The PDK used here is IHP SG13G2 with a modified .lib file: the timing, capacitance and power values were changed, while the .lef, .gds and wire RC files are unchanged. All results below are for the modified .lib, and differ from what the original PDK gives.

--- src/rtl/ps2_host_rx.sv ---
// Host-side PS/2 device-to-host receiver: synchronise, edge-detect, deserialise 11-bit frames.
// Optional clock glitch filter enabled by defining PS2_RX_GLITCH_FILTER_EN.
module ps2_host_rx #(
    parameter int unsigned FILTER_LEN   = 8,
    parameter int unsigned TIMEOUT_BITS = 16
) (
    input  logic       clk,
    input  logic       rst_n,
    input  logic       ps2_clk_in,
    input  logic       ps2_data_in,
    input  logic       rx_en,
    output logic [7:0] rx_data,
    output logic       rx_valid,
    output logic       rx_parity_err,
    output logic       rx_frame_err,
    output logic       rx_timeout_err,
    output logic       rx_busy
);
    localparam int unsigned DATA_W = 8;
    localparam int unsigned CNT_W  = 3;

    localparam logic [1:0] S_IDLE   = 2'd0;
    localparam logic [1:0] S_DATA   = 2'd1;
    localparam logic [1:0] S_PARITY = 2'd2;
    localparam logic [1:0] S_STOP   = 2'd3;

    if (FILTER_LEN < 2 || FILTER_LEN > 255) begin : g_filter_len_chk
        $error("ps2_host_rx: FILTER_LEN must be in 2..255");
    end

    // Two-stage synchronisers, reset to the bus idle level
    logic [1:0] clk_sync_q;
    logic [1:0] dat_sync_q;
    logic       clk_s;
    logic       dat_s;

    always_ff @(posedge clk or negedge rst_n) begin
        if (!rst_n) begin
            clk_sync_q <= 2'b11;
            dat_sync_q <= 2'b11;
        end else begin
            clk_sync_q <= {clk_sync_q[0], ps2_clk_in};
            dat_sync_q <= {dat_sync_q[0], ps2_data_in};
        end
    end

    assign clk_s = clk_sync_q[1];
    assign dat_s = dat_sync_q[1];

    logic kclk;

`ifdef PS2_RX_GLITCH_FILTER_EN
    localparam int unsigned FLT_W = 8;
    logic [FLT_W-1:0] flt_cnt_q;
    logic             kclk_q;

    // kclk follows clk_s only after FILTER_LEN consecutive disagreeing cycles
    always_ff @(posedge clk or negedge rst_n) begin
        if (!rst_n) begin
            flt_cnt_q <= '0;
            kclk_q    <= 1'b1;
        end else if (clk_s == kclk_q) begin
            flt_cnt_q <= '0;
        end else if (flt_cnt_q == FLT_W'(FILTER_LEN - 1)) begin
            flt_cnt_q <= '0;
            kclk_q    <= clk_s;
        end else begin
            flt_cnt_q <= flt_cnt_q + FLT_W'(1);
        end
    end

    assign kclk = kclk_q;
`else
    assign kclk = clk_s;
`endif

    logic kclk_d_q;
    logic fall;

    always_ff @(posedge clk or negedge rst_n) begin
        if (!rst_n) kclk_d_q <= 1'b1;
        else        kclk_d_q <= kclk;
    end

    assign fall = ~kclk & kclk_d_q;

    logic [1:0]              state_q, state_d;
    logic [DATA_W-1:0]       sr_q, sr_d;
    logic                    par_q, par_d;
    logic [CNT_W-1:0]        bit_cnt_q, bit_cnt_d;
    logic [TIMEOUT_BITS-1:0] wdog_q, wdog_d;
    logic [DATA_W-1:0]       rx_data_q, rx_data_d;
    logic                    valid_q, valid_d;
    logic                    perr_q, perr_d;
    logic                    ferr_q, ferr_d;
    logic                    terr_q, terr_d;
    logic                    busy_q;
    logic                    wdog_exp;

    assign wdog_exp = (state_q != S_IDLE) && (&wdog_q);

    always_ff @(posedge clk or negedge rst_n) begin
        if (!rst_n) begin
            state_q   <= S_IDLE;
            sr_q      <= '0;
            par_q     <= 1'b0;
            bit_cnt_q <= '0;
            wdog_q    <= '0;
            rx_data_q <= '0;
            valid_q   <= 1'b0;
            perr_q    <= 1'b0;
            ferr_q    <= 1'b0;
            terr_q    <= 1'b0;
            busy_q    <= 1'b0;
        end else begin
            state_q   <= state_d;
            sr_q      <= sr_d;
            par_q     <= par_d;
            bit_cnt_q <= bit_cnt_d;
            wdog_q    <= wdog_d;
            rx_data_q <= rx_data_d;
            valid_q   <= valid_d;
            perr_q    <= perr_d;
            ferr_q    <= ferr_d;
            terr_q    <= terr_d;
            busy_q    <= (state_d != S_IDLE);
        end
    end

    // Next state: rx_en low beats watchdog expiry, which beats a clock fall
    always_comb begin
        state_d   = state_q;
        sr_d      = sr_q;
        par_d     = par_q;
        bit_cnt_d = bit_cnt_q;
        rx_data_d = rx_data_q;
        valid_d   = 1'b0;
        perr_d    = 1'b0;
        ferr_d    = 1'b0;
        terr_d    = 1'b0;
        wdog_d    = (state_q == S_IDLE || fall) ? '0 : wdog_q + TIMEOUT_BITS'(1);

        if (!rx_en) begin
            state_d = S_IDLE;
        end else if (wdog_exp) begin
            state_d = S_IDLE;
            terr_d  = 1'b1;
        end else if (fall) begin
            case (state_q)
                S_IDLE: begin
                    if (!dat_s) begin
                        state_d   = S_DATA;
                        bit_cnt_d = '0;
                    end
                end
                S_DATA: begin
                    sr_d      = {dat_s, sr_q[DATA_W-1:1]};
                    bit_cnt_d = bit_cnt_q + CNT_W'(1);
                    if (bit_cnt_q == CNT_W'(7)) state_d = S_PARITY;
                end
                S_PARITY: begin
                    par_d   = dat_s;
                    state_d = S_STOP;
                end
                default: begin
                    rx_data_d = sr_q;
                    state_d   = S_IDLE;
                    if (!dat_s)               ferr_d  = 1'b1;
                    else if (^{sr_q, par_q})  valid_d = 1'b1;
                    else                      perr_d  = 1'b1;
                end
            endcase
        end
    end

    assign rx_data        = rx_data_q;
    assign rx_valid       = valid_q;
    assign rx_parity_err  = perr_q;
    assign rx_frame_err   = ferr_q;
    assign rx_timeout_err = terr_q;
    assign rx_busy        = busy_q;

endmodule

--- config.mk ---
export PLATFORM = ihp-sg13g2
export DESIGN_NAME = ps2_host_rx
export DESIGN_NICKNAME = d
export VERILOG_FILES = /design/src/rtl/ps2_host_rx.sv
export SDC_FILE = /design/constraint.sdc
export NUM_CORES = 1
export LEC_CHECK = 0
export BUFFER_PORTS_ARGS = -buffer_cell sg13g2_buf_2
export CORE_MARGIN = 20
export CORE_UTILIZATION = 58
export DETAILED_ROUTE_END_ITERATION = 8
export GPL_ROUTABILITY_DRIVEN = 0
export HOLD_SLACK_MARGIN = 0.05
export LIB_FILES = /design/modified/sg13g2_stdcell_typ_1p20V_25C.lib
export PLACE_DENSITY = 0.84
export SLEW_MARGIN = 10
export SYNTH_ARGS = -nofsm -noshare
export SYNTH_HDL_FRONTEND = slang
export SYNTH_SLANG_ARGS = --single-unit
--- constraint.sdc ---
create_clock -name clk -period 1.18 [get_ports clk]
set_input_delay 0.236 -clock clk [delete_from_list [all_inputs] [get_ports clk]]
set_output_delay 0.236 -clock clk [all_outputs]
set_load 0.1 [all_outputs]
--- ihp-sg13g2_excerpts/config.mk ---
# Excerpt of ihp-sg13g2/config.mk
# The design's config.mk overrides what is set with ?=.
export DONT_USE_CELLS += \
sg13g2_lgcp_1 \
sg13g2_sighold \
sg13g2_slgcp_1 \
sg13g2_dfrbp_2
export CORE_MARGIN ?= 17.5
export PLACE_DENSITY ?= 0.65
export MIN_ROUTING_LAYER    ?= Metal2
export MAX_ROUTING_LAYER    ?= Metal5
--- ihp-sg13g2_excerpts/tech.lef ---
# Excerpt of ihp-sg13g2/lef/sg13g2_tech.lef
LAYER Metal1
  TYPE ROUTING ;
  DIRECTION HORIZONTAL ;
  PITCH 0.42 ;
  WIDTH 0.16 ;
END Metal1
LAYER Metal2
  TYPE ROUTING ;
  DIRECTION VERTICAL ;
  PITCH 0.48 ;
  WIDTH 0.20 ;
END Metal2
LAYER Metal3
  TYPE ROUTING ;
  DIRECTION HORIZONTAL ;
  PITCH 0.42 ;
  WIDTH 0.20 ;
END Metal3
LAYER Metal4
  TYPE ROUTING ;
  DIRECTION VERTICAL ;
  PITCH 0.48 ;
  WIDTH 0.20 ;
END Metal4
LAYER Metal5
  TYPE ROUTING ;
  DIRECTION HORIZONTAL ;
  PITCH 0.42 ;
  WIDTH 0.20 ;
END Metal5
# Excerpt of ihp-sg13g2/lef/sg13g2_stdcell.lef
SITE CoreSite
  CLASS CORE ;
  SIZE 0.48 BY 3.78 ;
END CoreSite
--- ihp-sg13g2_excerpts/setRC.tcl ---
# Excerpt of ihp-sg13g2/setRC.tcl
# Resistance in kohm and capacitance in pF, per um of wire. Final timing uses extracted values instead.
set_layer_rc -layer Metal2 -resistance 2.53519E-03 -capacitance 1.69121E-04
set_layer_rc -layer Metal3 -resistance 1.54329E-03 -capacitance 1.82832E-04
set_layer_rc -layer Metal4 -resistance 6.31424E-04 -capacitance 1.66454E-04
set_layer_rc -layer Metal5 -resistance 6.84051E-04 -capacitance 8.57431E-05
set_wire_rc -signal -resistance 2.07259E-03 -capacitance 1.73072E-04
set_wire_rc -clock -resistance 2.48603E-03 -capacitance 1.44812E-04
--- ihp-sg13g2_excerpts/modified/cells.lib ---
/* modified .lib: these are not the original PDK's values */
/* An excerpt, not the whole library; the values are the modified ones that the flow read. It holds,
   for a selection of cell families, the type with the most instances after synthesis (run 1). Some
   cells of the worst setup path after layout (run 1) are included. Some of that path's arcs have
   their delay table, with only the index points near the path's slews and loads. Of an arc's
   conditions, only those that set its delay on the path are kept. Further tables are examples, with
   their first few index points only. Everything else is left out. */
/* /design/modified/sg13g2_stdcell_typ_1p20V_25C.lib (modified) */
library (sg13g2_stdcell_typ_1p20V_25C) {
  delay_model : table_lookup;
  capacitive_load_unit (1,pf);
  leakage_power_unit : "1pW";
  time_unit : "1ns";
  voltage_unit : "1V";
  nom_voltage : 1.2;
  power_lut_template (POWER_7x7ds1) {
    variable_1 : input_transition_time;
    variable_2 : total_output_net_capacitance;
  }
  lu_table_template (TIMING_DELAY_7x7ds1) {
    variable_1 : input_net_transition;
    variable_2 : total_output_net_capacitance;
  }
  power_lut_template (passive_POWER_7x1ds1) {
    variable_1 : input_transition_time;
  }
  cell (sg13g2_a21oi_1) {
    area : 9.072;
    cell_leakage_power : 78.9891;
    pin (Y) {
      direction : "output";
      function : "!((A1*A2)+B1)";
      timing () {
        related_pin : "A1";
        timing_sense : negative_unate;
        timing_type : combinational;
        cell_rise (TIMING_DELAY_7x7ds1) {
          index_1 ("0.0186, 0.0966, 0.174");
          index_2 ("0.001, 0.0234");
          values ( \
            "0.0356518, 0.135814", \
            "0.0552123, 0.160483", \
            "0.0659198, 0.181224" \
          );
        }
      }
    }
    pin (A1) {
      direction : "input";
      capacitance : 0.00358656;
    }
    pin (A2) {
      direction : "input";
      capacitance : 0.00362889;
    }
    pin (B1) {
      direction : "input";
      capacitance : 0.00342517;
    }
  }
  cell (sg13g2_and3_1) {
    area : 12.7008;
    cell_leakage_power : 118.796;
    pin (X) {
      direction : "output";
      function : "(A*B*C)";
      timing () {
        related_pin : "A";
        timing_sense : positive_unate;
        timing_type : combinational;
        cell_rise (TIMING_DELAY_7x7ds1) {
          index_1 ("0.0186, 0.0966");
          index_2 ("0.001, 0.0234");
          values ( \
            "0.0791124, 0.145647", \
            "0.107096, 0.17408" \
          );
        }
      }
    }
    pin (A) {
      direction : "input";
      capacitance : 0.00210465;
    }
    pin (B) {
      direction : "input";
      capacitance : 0.00208696;
    }
    pin (C) {
      direction : "input";
      capacitance : 0.00209366;
    }
  }
  cell (sg13g2_buf_1) {
    area : 7.2576;
    pin (X) {
      direction : "output";
      function : "A";
      timing () {
        related_pin : "A";
        timing_sense : positive_unate;
        timing_type : combinational;
        cell_rise (TIMING_DELAY_7x7ds1) {
          index_1 ("0.0186, 0.0966, 0.174");
          index_2 ("0.039, 0.0648");
          values ( \
            "0.100101, 0.145416", \
            "0.121511, 0.166755", \
            "0.135036, 0.180356" \
          );
        }
      }
    }
    pin (A) {
      direction : "input";
      capacitance : 0.00255763;
    }
  }
  cell (sg13g2_buf_4) {
    area : 14.5152;
    cell_leakage_power : 222.654;
    pin (X) {
      direction : "output";
      function : "A";
    }
    pin (A) {
      direction : "input";
      capacitance : 0.00418343;
    }
  }
  cell (sg13g2_dfrbpq_1) {
    area : 48.9888;
    cell_leakage_power : 321.625;
    pin (Q) {
      direction : "output";
      function : "IQ";
      timing () {
        related_pin : "CLK";
        timing_sense : non_unate;
        timing_type : rising_edge;
        cell_rise (TIMING_DELAY_7x7ds1) {
          index_1 ("0.0186, 0.0966");
          index_2 ("0.0234, 0.039, 0.0648");
          values ( \
            "0.13958, 0.166869, 0.212147", \
            "0.163612, 0.190974, 0.236027" \
          );
        }
      }
    }
    pin (CLK) {
      direction : "input";
      capacitance : 0.00218805;
      internal_power () {
        rise_power (passive_POWER_7x1ds1) {
          index_1 ("0.0186, 0.0966, 0.174");
          values ( \
            "0.00740136, 0.00714254, 0.00716022" \
          );
        }
      }
    }
    pin (D) {
      direction : "input";
      capacitance : 0.0011215;
    }
    pin (RESET_B) {
      direction : "input";
      capacitance : 0.00401846;
    }
    ff (IQ,IQN) {
      clear : "RESET_B'";
      clocked_on : "CLK";
      next_state : "D";
    }
  }
  cell (sg13g2_inv_1) {
    area : 5.4432;
    cell_leakage_power : 48.5125;
    pin (Y) {
      direction : "output";
      function : "!(A)";
      timing () {
        related_pin : "A";
        timing_sense : negative_unate;
        timing_type : combinational;
        cell_rise (TIMING_DELAY_7x7ds1) {
          index_1 ("0.0186, 0.0966, 0.174");
          index_2 ("0.001, 0.0234");
          values ( \
            "0.0224155, 0.0925376", \
            "0.0434184, 0.138843", \
            "0.0539106, 0.175523" \
          );
        }
      }
    }
    pin (A) {
      direction : "input";
      capacitance : 0.00278143;
    }
  }
  cell (sg13g2_mux2_1) {
    area : 18.144;
    cell_leakage_power : 169.974;
    pin (X) {
      direction : "output";
      function : "(!S*A0)+(S*A1)";
      timing () {
        related_pin : "S";
        timing_sense : negative_unate;
        timing_type : combinational;
        when : "(A0 * !A1)";
        cell_rise (TIMING_DELAY_7x7ds1) {
          index_1 ("0.0966, 0.174");
          index_2 ("0.001, 0.0234, 0.039");
          values ( \
            "0.150352, 0.220391, 0.264525", \
            "0.171269, 0.241282, 0.285336" \
          );
        }
      }
      internal_power () {
        related_pin : "S";
        rise_power (POWER_7x7ds1) {
          index_1 ("0.0186, 0.0966, 0.174");
          index_2 ("0.001, 0.0234, 0.039");
          values ( \
            "0.00943984, 0.00983566, 0.00986426", \
            "0.00934485, 0.0097206, 0.00978134", \
            "0.0093124, 0.00961452, 0.00967858" \
          );
        }
      }
    }
    pin (A0) {
      direction : "input";
      capacitance : 0.00258591;
    }
    pin (A1) {
      direction : "input";
      capacitance : 0.00268269;
    }
    pin (S) {
      direction : "input";
      capacitance : 0.00469679;
    }
  }
  cell (sg13g2_nand2_1) {
    area : 7.2576;
    cell_leakage_power : 43.8726;
    pin (Y) {
      direction : "output";
      function : "!(A*B)";
    }
    pin (A) {
      direction : "input";
      capacitance : 0.0026262;
    }
    pin (B) {
      direction : "input";
      capacitance : 0.00271009;
    }
  }
  cell (sg13g2_nand4_1) {
    area : 10.8864;
    pin (Y) {
      direction : "output";
      function : "!(A*B*C*D)";
      timing () {
        related_pin : "B";
        timing_sense : negative_unate;
        timing_type : combinational;
        cell_fall (TIMING_DELAY_7x7ds1) {
          index_1 ("0.0186, 0.0966");
          index_2 ("0.001, 0.0234, 0.039");
          values ( \
            "0.0690865, 0.241722, 0.360386", \
            "0.0941914, 0.272788, 0.392034" \
          );
        }
      }
    }
    pin (A) {
      direction : "input";
      capacitance : 0.00261264;
    }
    pin (B) {
      direction : "input";
      capacitance : 0.00273941;
    }
    pin (C) {
      direction : "input";
      capacitance : 0.00275645;
    }
    pin (D) {
      direction : "input";
      capacitance : 0.0027294;
    }
  }
  cell (sg13g2_nor2_1) {
    area : 7.2576;
    cell_leakage_power : 54.7295;
    pin (Y) {
      direction : "output";
      function : "!(A+B)";
    }
    pin (A) {
      direction : "input";
      capacitance : 0.00349678;
    }
    pin (B) {
      direction : "input";
      capacitance : 0.00335692;
    }
  }
  cell (sg13g2_nor3_2) {
    area : 16.3296;
    pin (Y) {
      direction : "output";
      function : "!(A+B+C)";
      timing () {
        related_pin : "B";
        timing_sense : negative_unate;
        timing_type : combinational;
        cell_fall (TIMING_DELAY_7x7ds1) {
          index_1 ("0.0186, 0.0966, 0.174");
          index_2 ("0.001, 0.0468");
          values ( \
            "0.0257362, 0.0782474", \
            "0.0524824, 0.12465", \
            "0.0674156, 0.160079" \
          );
        }
      }
    }
    pin (A) {
      direction : "input";
      capacitance : 0.00662364;
    }
    pin (B) {
      direction : "input";
      capacitance : 0.00661457;
    }
    pin (C) {
      direction : "input";
      capacitance : 0.00640763;
    }
  }
  cell (sg13g2_o21ai_1) {
    area : 9.072;
    cell_leakage_power : 53.1888;
    pin (Y) {
      direction : "output";
      function : "!((A1+A2)*B1)";
      timing () {
        related_pin : "A1";
        timing_sense : negative_unate;
        timing_type : combinational;
        cell_rise (TIMING_DELAY_7x7ds1) {
          index_1 ("0.0966, 0.174, 0.3294");
          index_2 ("0.001, 0.0234");
          values ( \
            "0.101069, 0.271394", \
            "0.120717, 0.300791", \
            "0.148591, 0.354592" \
          );
        }
      }
    }
    pin (A1) {
      direction : "input";
      capacitance : 0.00384357;
    }
    pin (A2) {
      direction : "input";
      capacitance : 0.00380828;
    }
    pin (B1) {
      direction : "input";
      capacitance : 0.00365898;
    }
  }
  cell (sg13g2_or2_1) {
    area : 9.072;
    cell_leakage_power : 70.0859;
    pin (X) {
      direction : "output";
      function : "(A+B)";
      timing () {
        related_pin : "A";
        timing_sense : positive_unate;
        timing_type : combinational;
        cell_rise (TIMING_DELAY_7x7ds1) {
          index_1 ("0.0186, 0.0966");
          index_2 ("0.001, 0.0234, 0.039");
          values ( \
            "0.0462207, 0.10032, 0.135935", \
            "0.0766949, 0.131223, 0.166881" \
          );
        }
      }
    }
    pin (A) {
      direction : "input";
      capacitance : 0.00237;
    }
    pin (B) {
      direction : "input";
      capacitance : 0.00220524;
    }
  }
  cell (sg13g2_xnor2_1) {
    area : 14.5152;
    cell_leakage_power : 109.07;
    pin (Y) {
      direction : "output";
      function : "!(A^B)";
      timing () {
        related_pin : "A";
        timing_sense : non_unate;
        timing_type : combinational;
        cell_rise (TIMING_DELAY_7x7ds1) {
          index_1 ("0.0186, 0.0966, 0.174");
          index_2 ("0.001, 0.0234");
          values ( \
            "0.0658193, 0.225562", \
            "0.0991447, 0.264485", \
            "0.119847, 0.298104" \
          );
        }
      }
      internal_power () {
        related_pin : "B";
        rise_power (POWER_7x7ds1) {
          index_1 ("0.0186, 0.0966, 0.174");
          index_2 ("0.001, 0.0234, 0.039");
          values ( \
            "0.00564781, 0.00562434, 0.0054962", \
            "0.0054084, 0.00552034, 0.00549314", \
            "0.00541237, 0.00553023, 0.00549119" \
          );
        }
      }
    }
    pin (A) {
      direction : "input";
      capacitance : 0.00663371;
    }
    pin (B) {
      direction : "input";
      capacitance : 0.00600421;
    }
  }
}
# results with the modified .lib
Yosys cells after proc, flatten, opt, wreduce, memory -nomap -nowiden
Index checks and enable logic that the tools add are counted.
{ "totals": {"ff_bits": 48, "inputBits": 5, "out_inout_bits": 13, "wordCells": 65} }
{ "op_classes": {"add_sub_neg": 2, "eq_ne": 4, "n_mux": 28, "bitwise_logic": 4, "reduce_logical": 13} }
{ "op_table": {"columns": ["cell", "count"], "rows": [
  ["1-bit 2-to-1 mux", 19],
  ["16-bit by 1-bit adder with 16-bit output (second input constant)", 1],
  ["16-bit 2-to-1 mux", 1],
  ["16-bit AND reduction", 1],
  ["4-bit AND reduction", 3],
  ["2-bit 2-to-1 mux", 5],
  ["9-bit parity", 1],
  ["2-bit case mux with 3 select lines", 1],
  ["3-bit case mux with 2 select lines", 1],
  ["2-bit nonzero test", 3],
  ["5-bit AND reduction", 1],
  ["3-bit by 1-bit adder with 3-bit output (second input constant)", 1],
  ["3-bit equality test (second input constant)", 1],
  ["3-bit 2-to-1 mux", 1],
  ["1-bit NOT", 3],
  ["3-bit OR reduction", 1],
  ["2-bit by 1-bit equality test with 1-bit output (second input constant)", 1],
  ["2-bit equality test (second input constant)", 1],
  ["2-bit logical NOT", 1],
  ["2-bit != test (second input constant)", 1],
  ["1-bit bitwise AND", 1],
  ["1-bit logical AND", 1],
  ["1-bit logical OR", 1]
]} }

Depth between registers and ports, before layout
Gate-level depths: netlist (run 1).
{ "depth": {"ltp_word": 7, "ltp_mapped": 9, "depth_no_buf": 5} }

Worst setup path before layout (run 1)
Ideal clock, no wire load.
{ "synth_timing": {"path_type": "reg2reg", "startpoint": "register wdog_q[0]", "endpoint": "register rx_data_q[0] (netlist: rx_data[0])", "setup_ns": 0.078, "arrival_time_ns": 0.931, "t_required_ns": 1.102, "setup_slack_ns": 0.171, "stages_incl_launch_ff": 10, "n_path_buf": 4, "path_cell_list": "dfrbpq_1 -> nand4_1 -> buf_4 -> or3_1 -> buf_2 -> o21ai_1 -> buf_4 -> nand2b_1 -> buf_4 -> mux2_1"} }
{ "synth_between": {"elab_chain_len": 4} }
{ "synth_rtl": {"columns": ["element", "line", "source"], "rows": [
  ["start, declared", "91", "logic [TIMEOUT_BITS-1:0] wdog_q, wdog_d;"],
  ["start signal, assigned", "120", "wdog_q <= wdog_d;"],
  ["16-bit AND reduction", "100", "assign wdog_exp = (state_q != S_IDLE) && (&wdog_q);"],
  ["1-bit logical AND", "100", null],
  ["1-bit NOT (no line)", null, null],
  ["4-bit AND reduction (no line)", null, null],
  ["end signal, assigned", "121", "rx_data_q <= rx_data_d;"],
  ["end, declared", "92", "logic [DATA_W-1:0] rx_data_q, rx_data_d;"]
]} }
Every way passes these cells.
A chain may end at the register's enable or synchronous reset.

Worst setup path in the final report (run 1)
{ "layout_timing": {"startpoint": "register state_q[0]", "endpoint": "register sr_q[7]"} }
{ "layout_between": {"elab_chain_len": 4, "elab_cells_between_ends": 5, "classes_between": "eq/ne (1); bitwise (1); reduce/logical (3)"} }
{ "layout_rtl": {"columns": ["element", "line", "source"], "rows": [
  ["start, declared", "87", "logic [1:0] state_q, state_d;"],
  ["start signal, assigned", "116", "state_q <= state_d;"],
  ["2-bit nonzero test", "100", null],
  ["1-bit logical AND", "100", null],
  ["1-bit NOT (no line)", null, null],
  ["4-bit AND reduction (no line) *", null, null],
  ["end signal, assigned", "117", "sr_q <= sr_d;"],
  ["end, declared", "88", "logic [DATA_W-1:0] sr_q, sr_d;"]
]} }
Mark *: on every way between the ends. The rest lies on a longest branch, timed or not.

Use of the excerpt's cells after synthesis (run 1)
{ "synth_cell_usage": {"columns": ["cell_type", "count", "total_area_um2"], "rows": [
  ["dfrbpq_1", 48, 2351.5],
  ["nor2_1", 22, 159.7],
  ["mux2_1", 18, 326.6],
  ["xnor2_1", 17, 246.8],
  ["nand2_1", 13, 94.3],
  ["inv_1", 8, 43.5],
  ["o21ai_1", 6, 54.4],
  ["buf_4", 3, 43.5],
  ["and3_1", 3, 38.1],
  ["nand4_1", 3, 32.7],
  ["a21oi_1", 2, 18.1],
  ["or2_1", 2, 18.1],
  ["nor3_2", 1, 16.3],
  ["buf_1", 1, 7.3],
  ["types not in the excerpt (14)", 33, 373.7],
  ["total", 180, 3824.7]
]} }

Cell delays on the worst setup path of the routed design (run 1)
Loads are pin plus wire capacitance. Wire resistance can move a delay away from a plain table lookup.
{ "layout_path_start": {"path_type": "reg2reg", "launch_clk_at_ns": 0.1323} }
{ "layout_path_arcs": {"columns": ["cell_type", "pins", "edges", "wire_delay_in_ns", "input_transition_ns", "load_pF", "cell_delay_ns"], "rows": [
  ["dfrbpq_1", "CLK to Q", "rise to rise", 0.0000, 0.0225, 0.0328, 0.1568],
  ["or2_1", "A to X", "rise to rise", 0.0006, 0.0874, 0.0201, 0.1193],
  ["nand4_1", "B to Y", "rise to fall", 0.0002, 0.0733, 0.0075, 0.1377],
  ["o21ai_1", "A1 to Y", "fall to rise", 0.0000, 0.1187, 0.0062, 0.1472],
  ["buf_1", "A to X", "rise to rise", 0.0000, 0.1112, 0.0406, 0.1265],
  ["nor3_2", "B to Y", "rise to fall", 0.0008, 0.1076, 0.0083, 0.0666],
  ["buf_1", "A to X", "fall to fall", 0.0001, 0.0430, 0.0493, 0.1106],
  ["mux2_1", "S to X", "fall to rise", 0.0008, 0.0989, 0.0043, 0.1613]
]} }
{ "layout_capture": {"arrival_time_ns": 1.1608, "t_required_ns": 1.2392, "setup_slack_ns": 0.0784} }

# results with the modified .lib
==> results.toml, run 1 <==
[global_route]
use_metal3_pct = 8.70
grt.total_usage_pct = 5.50
grt_use_metal2_pct = 13.9
grt_pass1_vias = 1413
grt_pass1_wl_um = 8640
use_metal4_pct = 0
gr-total-overflow = 0
grt_max_degree = 9
top_usage_layer = "Metal2"
antenna_found_initial = 0

[pwr]
swShare_pct = 17.8
internal_power_uw = 1750
peakVddDrop_uv = 6920
p_leak_uw = 0.0898
switching_power_uw = 379
pwr-share-comb_pct = 4.8
p_seq_share_pct = 72.2
p_clk_share_pct = 23.0
power.density_mw_per_mm2 = 511

[die]
ios = 18
start_util_pct = 62.7
die_y_um = 121
dieWidth_um = 121
die_area_mm2 = 0.0147
fp.coreArea_mm2 = 0.00610
n_tap_cell = 0
rows = 20

[timing]
slew_violations = 0
skew_ps = 3.83
post-route-min-period_ps = 1100
hold_viol_final = 0
post-route-period-util_pct = 93.4
fanout_violations = 0
setup_slack_ps = 78.4
relSlewSlack_pct = 90.0
setup_viol = 0
worst_pin_slew_ps = 251
grt_setup_unrepaired = "no"
timing.fmax_mhz = 908
fin_setup_tns_ps = 0

[flow_run]
drv_cap = 0

[setup_path]
crit_path_frequent_cell = "buf_1"
worst-path-buf-inv = 2
crit_path_end_kind = "flip-flop"
worstPathMaxFanout = 8
slowest_stage = "dfrbpq_1"
start_kind = "flip-flop"
reg2reg_depth = 7
cp.depth = 7
cp.required_ps = 1240
path_delay_family = "simple AND/OR/NAND/NOR gates"
crit_arrival_ps = 1160
criticalPathCategory = "flip-flop to flip-flop"
path_cells = "or2_1 > nand4_1 > o21ai_1 > buf_1 > nor3_2 > buf_1 > mux2_1"
slowest_delay_ps = 160

[final_layout]
final_core_util_pct = 68.4
area_growth_pct = 9.06
final_nets = 225
final_layout_size_suffix_gt1_share_pct = 15.1
finish.instance_area_mm2 = 0.00417
final_cells = 218
n_antenna_cell = 0

[cts]
cts.sinks = 48
cts_tree = "built"
htree_num_levels = 3
cts_inserted_buffers = 9
clockBufferDepth = 2
path_clk_slew_ps = 20
clock_latency_ps = 140
hold_buffers = 0
clockRootBuffer = "buf_4"
cts_resized = 0

[drt]
ant_nets = 0
routed_wirelength_um = 5320
wl_per_cell_um = 24.4
first_pass_iters = 4
dr.first_iter.drc_count = 53
viasPerCell = 6.36
drc_errors = 0
vias = 1387

[logic_synthesis]
synth.net_count = 185
synth-seq-area-share_pct = 61.5
syn_area_mm2 = 0.00382
synth-seq-cells = 48
synth_area_per_cell_um2 = 21.2
synth-warning-count = 1
synth_cell_types = 28
synth_ff_type = "dfrbpq_1"
synth_cells = 180

[place]
port_buffers = 17
placed_cells = 208
placed_area_mm2 = 0.00403
hpwl_um = 4060
place_worst_setup_slack_ps = 64.4

[hold_path]
hold_path_class = "flip-flop to flip-flop"
hold_depth = 0

[status]
status = "finished clean"
registers in the layout (all words and copies together), names as in the netlist:
name,flops
wdog_q,16
rx_data,8
sr_q,8
bit_cnt_q,3
clk_sync_q,2
dat_sync_q,2
state_q,2
kclk_d_q,1
par_q,1
rx_busy,1
rx_frame_err,1
rx_parity_err,1
rx_timeout_err,1
rx_valid,1
synthesized netlist by cell type (2+ instances only):
cell / instances / share of area (%)
a21oi_1: 2 / 0.47
nand2b_1: 4 / 0.95
xnor2_1: 17 / 6.5
xor2_1: 5 / 1.9
inv_1: 8 / 1.1
o21ai_1: 6 / 1.4
mux2_1: 18 / 8.5
buf_4: 3 / 1.1
nand4_1: 3 / 0.85
nor4_1: 3 / 0.85
nor2b_1: 2 / 0.47
and4_1: 2 / 0.76
nand2_1: 13 / 2.5
nand3_1: 3 / 0.71
and3_1: 3 / 1.0
or2_1: 2 / 0.47
nor3_1: 7 / 1.7
nor2_1: 22 / 4.2
dfrbpq_1: 48 / 61
cells in the final DEF (no fill, tap or decap), types with 5 or more instances in the layout:
cell,count
o21ai_1,6
dfrbpq_1,48
buf_1,13
nor2_1,22
inv_1,8
buf_4,10
mux2_1,18
xor2_1,5
xnor2_1,17
nand2_1,13
buf_2,21
nor3_1,7
path summary, 6_finish.rpt:
kind | from | to | slack, ps
worst max-delay path | state_q[0] | sr_q[7] | 80
worst min register to register | dat_sync_q[0] | dat_sync_q[1] | 120
min in group asynchronous | rst_n | rx_data[4] | 230
worst max register to register | state_q[0] | sr_q[7] | 80
max in group asynchronous | rst_n | wdog_q[8] | 660
worst min-delay path | dat_sync_q[0] | dat_sync_q[1] | 120
power by group through the flow:
stage                     clock network, uW  logic (uW)  registers (uW)
after detailed placement                  0         102            1550
after global routing                    559         115            1540
after CTS                               509         103            1540
after floorplan                           0        58.6            1550
final                                   491         103            1540
after global placement                    0        96.7            1550
layout make-up:
cell class / count / area (um^2)
Sequential cell: 48 / 2350
Fill cell: 268 / 1930
Clock buffer: 9 / 131
Multi-Input combinational cell: 118 / 1350
Timing Repair Buffer: 35 / 299
Inverter: 8 / 43.5
logic make-up after synthesis:
group	after synthesis	share of synthesized area, %
compound gates	10	2.56
xor+xnor	22	8.35
buf+inv	14	3.32
flops	48	61.5
mux	18	8.54
simple gates	68	15.7
what timing repair did:
item	CTS	global route
setup endpoints to repair	0	8
endpoints found under the hold margin	0	0
setup buffers	0	1
metal layers:
layer   part of all wire (%)  vias up  wire length, um
Metal3                    45       33             2400
Metal5                     0        -                0
Metal2                    52      632             2760
Metal1                     -      722                -
Metal4                   3.0        0              159
through the flow:
stage / total power [uW] / hold slack, ps
finish: 2130 / 120
global route: 2210 / 121
CTS: 2150 / 120
detailed placement: 1650 / 118
global placement: 1640 / 114
floorplan: 1610 / 114
(Power assumes the default switching activity.)
==> inputs of run 2 (changes only) <==
- REMOVE_ABC_BUFFERS: unset -> 1
# results with the modified .lib
==> results.toml, run 2 (synthesis results as in run 1) <==
[drt]
ant_nets = 0
drc_errors = 0
first_pass_iters = 4
wl_per_cell_um = 24.6
vias = 1348
viasPerCell = 6.24
dr.first_iter.drc_count = 55
routed_wirelength_um = 5320

[global_route]
grt_pass1_vias = 1444
grt.total_usage_pct = 5.50
antenna_found_initial = 0
grt_max_degree = 9
gr-total-overflow = 0
grt_pass1_wl_um = 8830

[cts]
htree_num_levels = 3
clockBufferDepth = 2
path_clk_slew_ps = 30
cts_resized = 0
clock_latency_ps = 130
cts.sinks = 48
cts_tree = "built"
post-cts-setup-buffers = 0
clockRootBuffer = "buf_4"
cts_inserted_buffers = 9
hold_buffers = 0

[timing]
skew_ps = 3.16
setup_viol = 0
post-route-min-period_ps = 1100
post-route-period-util_pct = 92.8
holdWs_ps = 120
relSlewSlack_pct = 88.3
fanout_violations = 0
slew_violations = 0
timing.fmax_mhz = 913
grt_setup_unrepaired = "no"
hold_viol_final = 0
fin_setup_tns_ps = 0
worst_pin_slew_ps = 293

[die]
fp.coreArea_mm2 = 0.00610
die_area_mm2 = 0.0147
n_tap_cell = 0
ios = 18
start_util_pct = 62.7
rows = 20
die_y_um = 121
dieWidth_um = 121

[status]
status = "finished clean"

[setup_path]
start_kind = "flip-flop"
crit_arrival_ps = 1150
path_delay_family = "simple AND/OR/NAND/NOR gates"
worst-path-buf-inv = 2
criticalPathCategory = "flip-flop to flip-flop"
crit_path_end_kind = "flip-flop"
path_cells = "and4_1 > nand4_1 > o21ai_1 > buf_2 > nor3_2 > buf_1 > mux2_1"
worstPathMaxFanout = 8
cp.required_ps = 1240
slowest_stage = "and4_1"
slowest_delay_ps = 160

[final_layout]
n_antenna_cell = 0
layout_common_cells = "dfrbpq_1 (48), nor2_1 (22), buf_2 (22), mux2_1 (18), xnor2_1 (17)"
final_common_cell = "dfrbpq_1"
finish.instance_area_mm2 = 0.00415
final_nets = 223
area_growth_pct = 8.54
regMostFlops = "wdog_q"
final_core_util_pct = 68.1
final_layout_size_suffix_gt1_share_pct = 15.3
largest_reg_flops = 16

[pwr]
peakVddDrop_uv = 3280
fin_total_pwr_uw = 2130
power.density_mw_per_mm2 = 513
p_leak_uw = 0.0888

[place]
port_buffers = 17
placed_area_mm2 = 0.00402
hpwl_um = 4110

[flow_run]
drv_cap = 0

[hold_path]
hold_path_class = "flip-flop to flip-flop"
==> run 2: changes by cell type in the layout (fill, tap and decap cells not counted) <==
cell   change
buf_1      -2
buf_4      -1
buf_2      +1
==> run 2: worst paths after layout <==
path / startpoint / end / slack, ps / depth (start not counted)
max in group asynchronous: rst_n / wdog_q[3] / 640 / 4
worst min-delay path: clk_sync_q[0] / clk_sync_q[1] / 120 / 0
worst max-delay path: wdog_q[10] / sr_q[4] / 80 / 7
worst max register to register: wdog_q[10] / sr_q[4] / 80 / 7
min in group asynchronous: rst_n / dat_sync_q[0] / 240 / 1
worst min register to register: clk_sync_q[0] / clk_sync_q[1] / 120 / 0
==> run 2: report_power, final <==
part,internal (uW),switching (uW),total (uW)
sequential,1510,27.7,1540
combinational,37.1,65.4,102
clock,205,284,489
total,1750,377,2130
==> run 2: per-stage QoR <==
stage,std cells,setup WS (ps)
after floorplan,174,-254
after global placement,207,88.9
after detailed placement,207,57.0
after CTS,216,51.9
after global routing,216,3.08
final,216,84.9
==> run 2: final cells by class <==
class                   instances  area [um^2]
clock buffers                   9          131
multi-input cells             118         1350
inverters                       8         43.5
flip-flops and latches         48         2350
repair buffers                 33          279
fillers                       280         1950
==> run 2: metal layers <==
metal / wire [um] / up-vias / GRT usage (%)
Metal5: 0 / - / 0
Metal3: 2220 / 16 / 8.00
Metal2: 2990 / 613 / 14.9
Metal1: - / 719 / -
Metal4: 112 / 0 / 0
==> inputs of run 3 (changes only) <==
- BUFFER_PORTS_ARGS: -buffer_cell sg13g2_buf_2 -> -buffer_cell sg13g2_buf_1
- CORE_UTILIZATION: 58 -> 25
- PLACE_DENSITY: 0.84 -> 0.44
# results with the modified .lib
==> results.toml, run 3 (synthesis results as in run 1) <==
[status]
status = "finished clean"

[cts]
cts_inserted_buffers = 9
clock_latency_ps = 140
cts.sinks = 48
cts_tree = "built"
clockRootBuffer = "buf_4"
htree_num_levels = 3
path_clk_slew_ps = 30
clockBufferDepth = 2

[drt]
ant_nets = 0
dr.first_iter.drc_count = 53
routed_wirelength_um = 5540
vias = 1306
viasPerCell = 5.91
metal3_length_um = 2690
metal4_length_um = 43
wl_per_cell_um = 25.1
wirelength_metal2_um = 2810
first_pass_iters = 4
drc_errors = 0

[global_route]
gr-total-overflow = 0
top_usage_layer = "Metal2"
use_metal3_pct = 5.47
grt_use_metal2_pct = 7.18
use_metal4_pct = 0
grt_max_degree = 9
grt_pass1_vias = 1495
grt.total_usage_pct = 3.12
grt_pass1_wl_um = 9010
antenna_found_initial = 0

[die]
rows = 32
die_area_mm2 = 0.0268
ios = 18
dieWidth_um = 164
start_util_pct = 25.6
die_y_um = 164
n_tap_cell = 0
fp.coreArea_mm2 = 0.0149

[setup_path]
reg2reg_to = "sr_q[4]"
crit_arrival_ps = 1140
cp.required_ps = 1240
crit_path_start = "wdog_q[10]"
r2r_start = "wdog_q[10]"
r2r_slack_ps = 100
worstPathMaxFanout = 8
critPathCapture = "sr_q[4]"
criticalPathCategory = "flip-flop to flip-flop"
crit_path_end_kind = "flip-flop"
start_kind = "flip-flop"
reg2reg_depth = 7

[final_layout]
largest_reg_flops = 16
final_cells = 221
final_nets = 228
area_growth_pct = 8.54
regMostFlops = "wdog_q"
final_core_util_pct = 27.8
final_common_cell = "dfrbpq_1"
final_layout_size_suffix_gt1_share_pct = 5.88
n_antenna_cell = 0
layout_common_cells = "dfrbpq_1 (48), buf_1 (36), nor2_1 (22), mux2_1 (18), xnor2_1 (17)"

[timing]
relSlewSlack_pct = 88.6
fanout_violations = 0
setup_slack_ps = 99.7
worst_pin_slew_ps = 286
holdWs_ps = 116
timing.fmax_mhz = 926
post-route-min-period_ps = 1080
post-route-period-util_pct = 91.6
grt_setup_unrepaired = "no"
skew_ps = 3.59
setup_viol = 0
hold_viol_final = 0
slew_violations = 0

[place]
place_worst_setup_slack_ps = 38.5
placed_cells = 211
port_buffers = 17
hpwl_um = 4120

[pwr]
p_leak_uw = 0.426
power.density_mw_per_mm2 = 518
peakVddDrop_uv = 9510

[flow_run]
drv_cap = 0

[hold_path]
hold_path_class = "flip-flop to flip-flop"
## run 3: cell count changes in the layout (fill, tap and decap cells not counted), sizes merged
cell	previous run	this run
buf	42	47
## run 3: what timing repair did
action | CTS | global route
endpoints found under the setup margin | 0 | 8
gates resized for setup | 0 | 1
hold buffers | 0 | 0
setup buffers | 0 | 1
## run 3: worst max-delay path, stage by stage (launching register included)
cell	delay, ps
dfrbpq_1	130
and4_1	160
nand4_1	130
o21ai_1	170
buf_2	110
nor3_2	50
buf_1	110
mux2_1	160
## run 3: worst min path at each step
stage,from,end,cells after the start
3_3_place_gp,clk_sync_q[0],clk_sync_q[1],0
6_report,clk_sync_q[0],clk_sync_q[1],0
4_1_cts,clk_sync_q[0],clk_sync_q[1],0
5_1_grt,clk_sync_q[0],clk_sync_q[1],0
3_5_place_dp,clk_sync_q[0],clk_sync_q[1],0
2_1_floorplan,clk_sync_q[0],clk_sync_q[1],0
## run 3: cell type report
class / instances / area, um^2
fillers: 997 / 10800
flip-flops and latches: 48 / 2350
multi-input cells: 118 / 1350
repair buffers: 38 / 279
clock buffers: 9 / 131
inverters: 8 / 43.5
## run 3: power by group
group / internal, uW / switching [uW] / total [uW]
sequential: 1510 / 26.1 / 1540
clock: 205 / 307 / 513
combinational: 36.4 / 66.1 / 103
total: 1750 / 400 / 2150
## run 3: through the flow
| step | area (um^2) | power [uW] | setup TNS [ps] |
|---|---|---|---|
| final | 4150 | 2150 | 0 |
| after floorplan | 3740 | 1600 | -3700 |
| after CTS | 4140 | 2190 | 0 |
| after global routing | 4150 | 2260 | 0 |
| after detailed placement | 4010 | 1650 | 0 |
| after global placement | 4010 | 1650 | 0 |
## run 3: layer usage
| metal | up-vias | part of all wire, % |
|---|---|---|
| Metal5 | - | 0 |
| Metal3 | 7 | 49 |
| Metal1 | 723 | - |
| Metal2 | 576 | 51 |
| Metal4 | 0 | 0.78 |
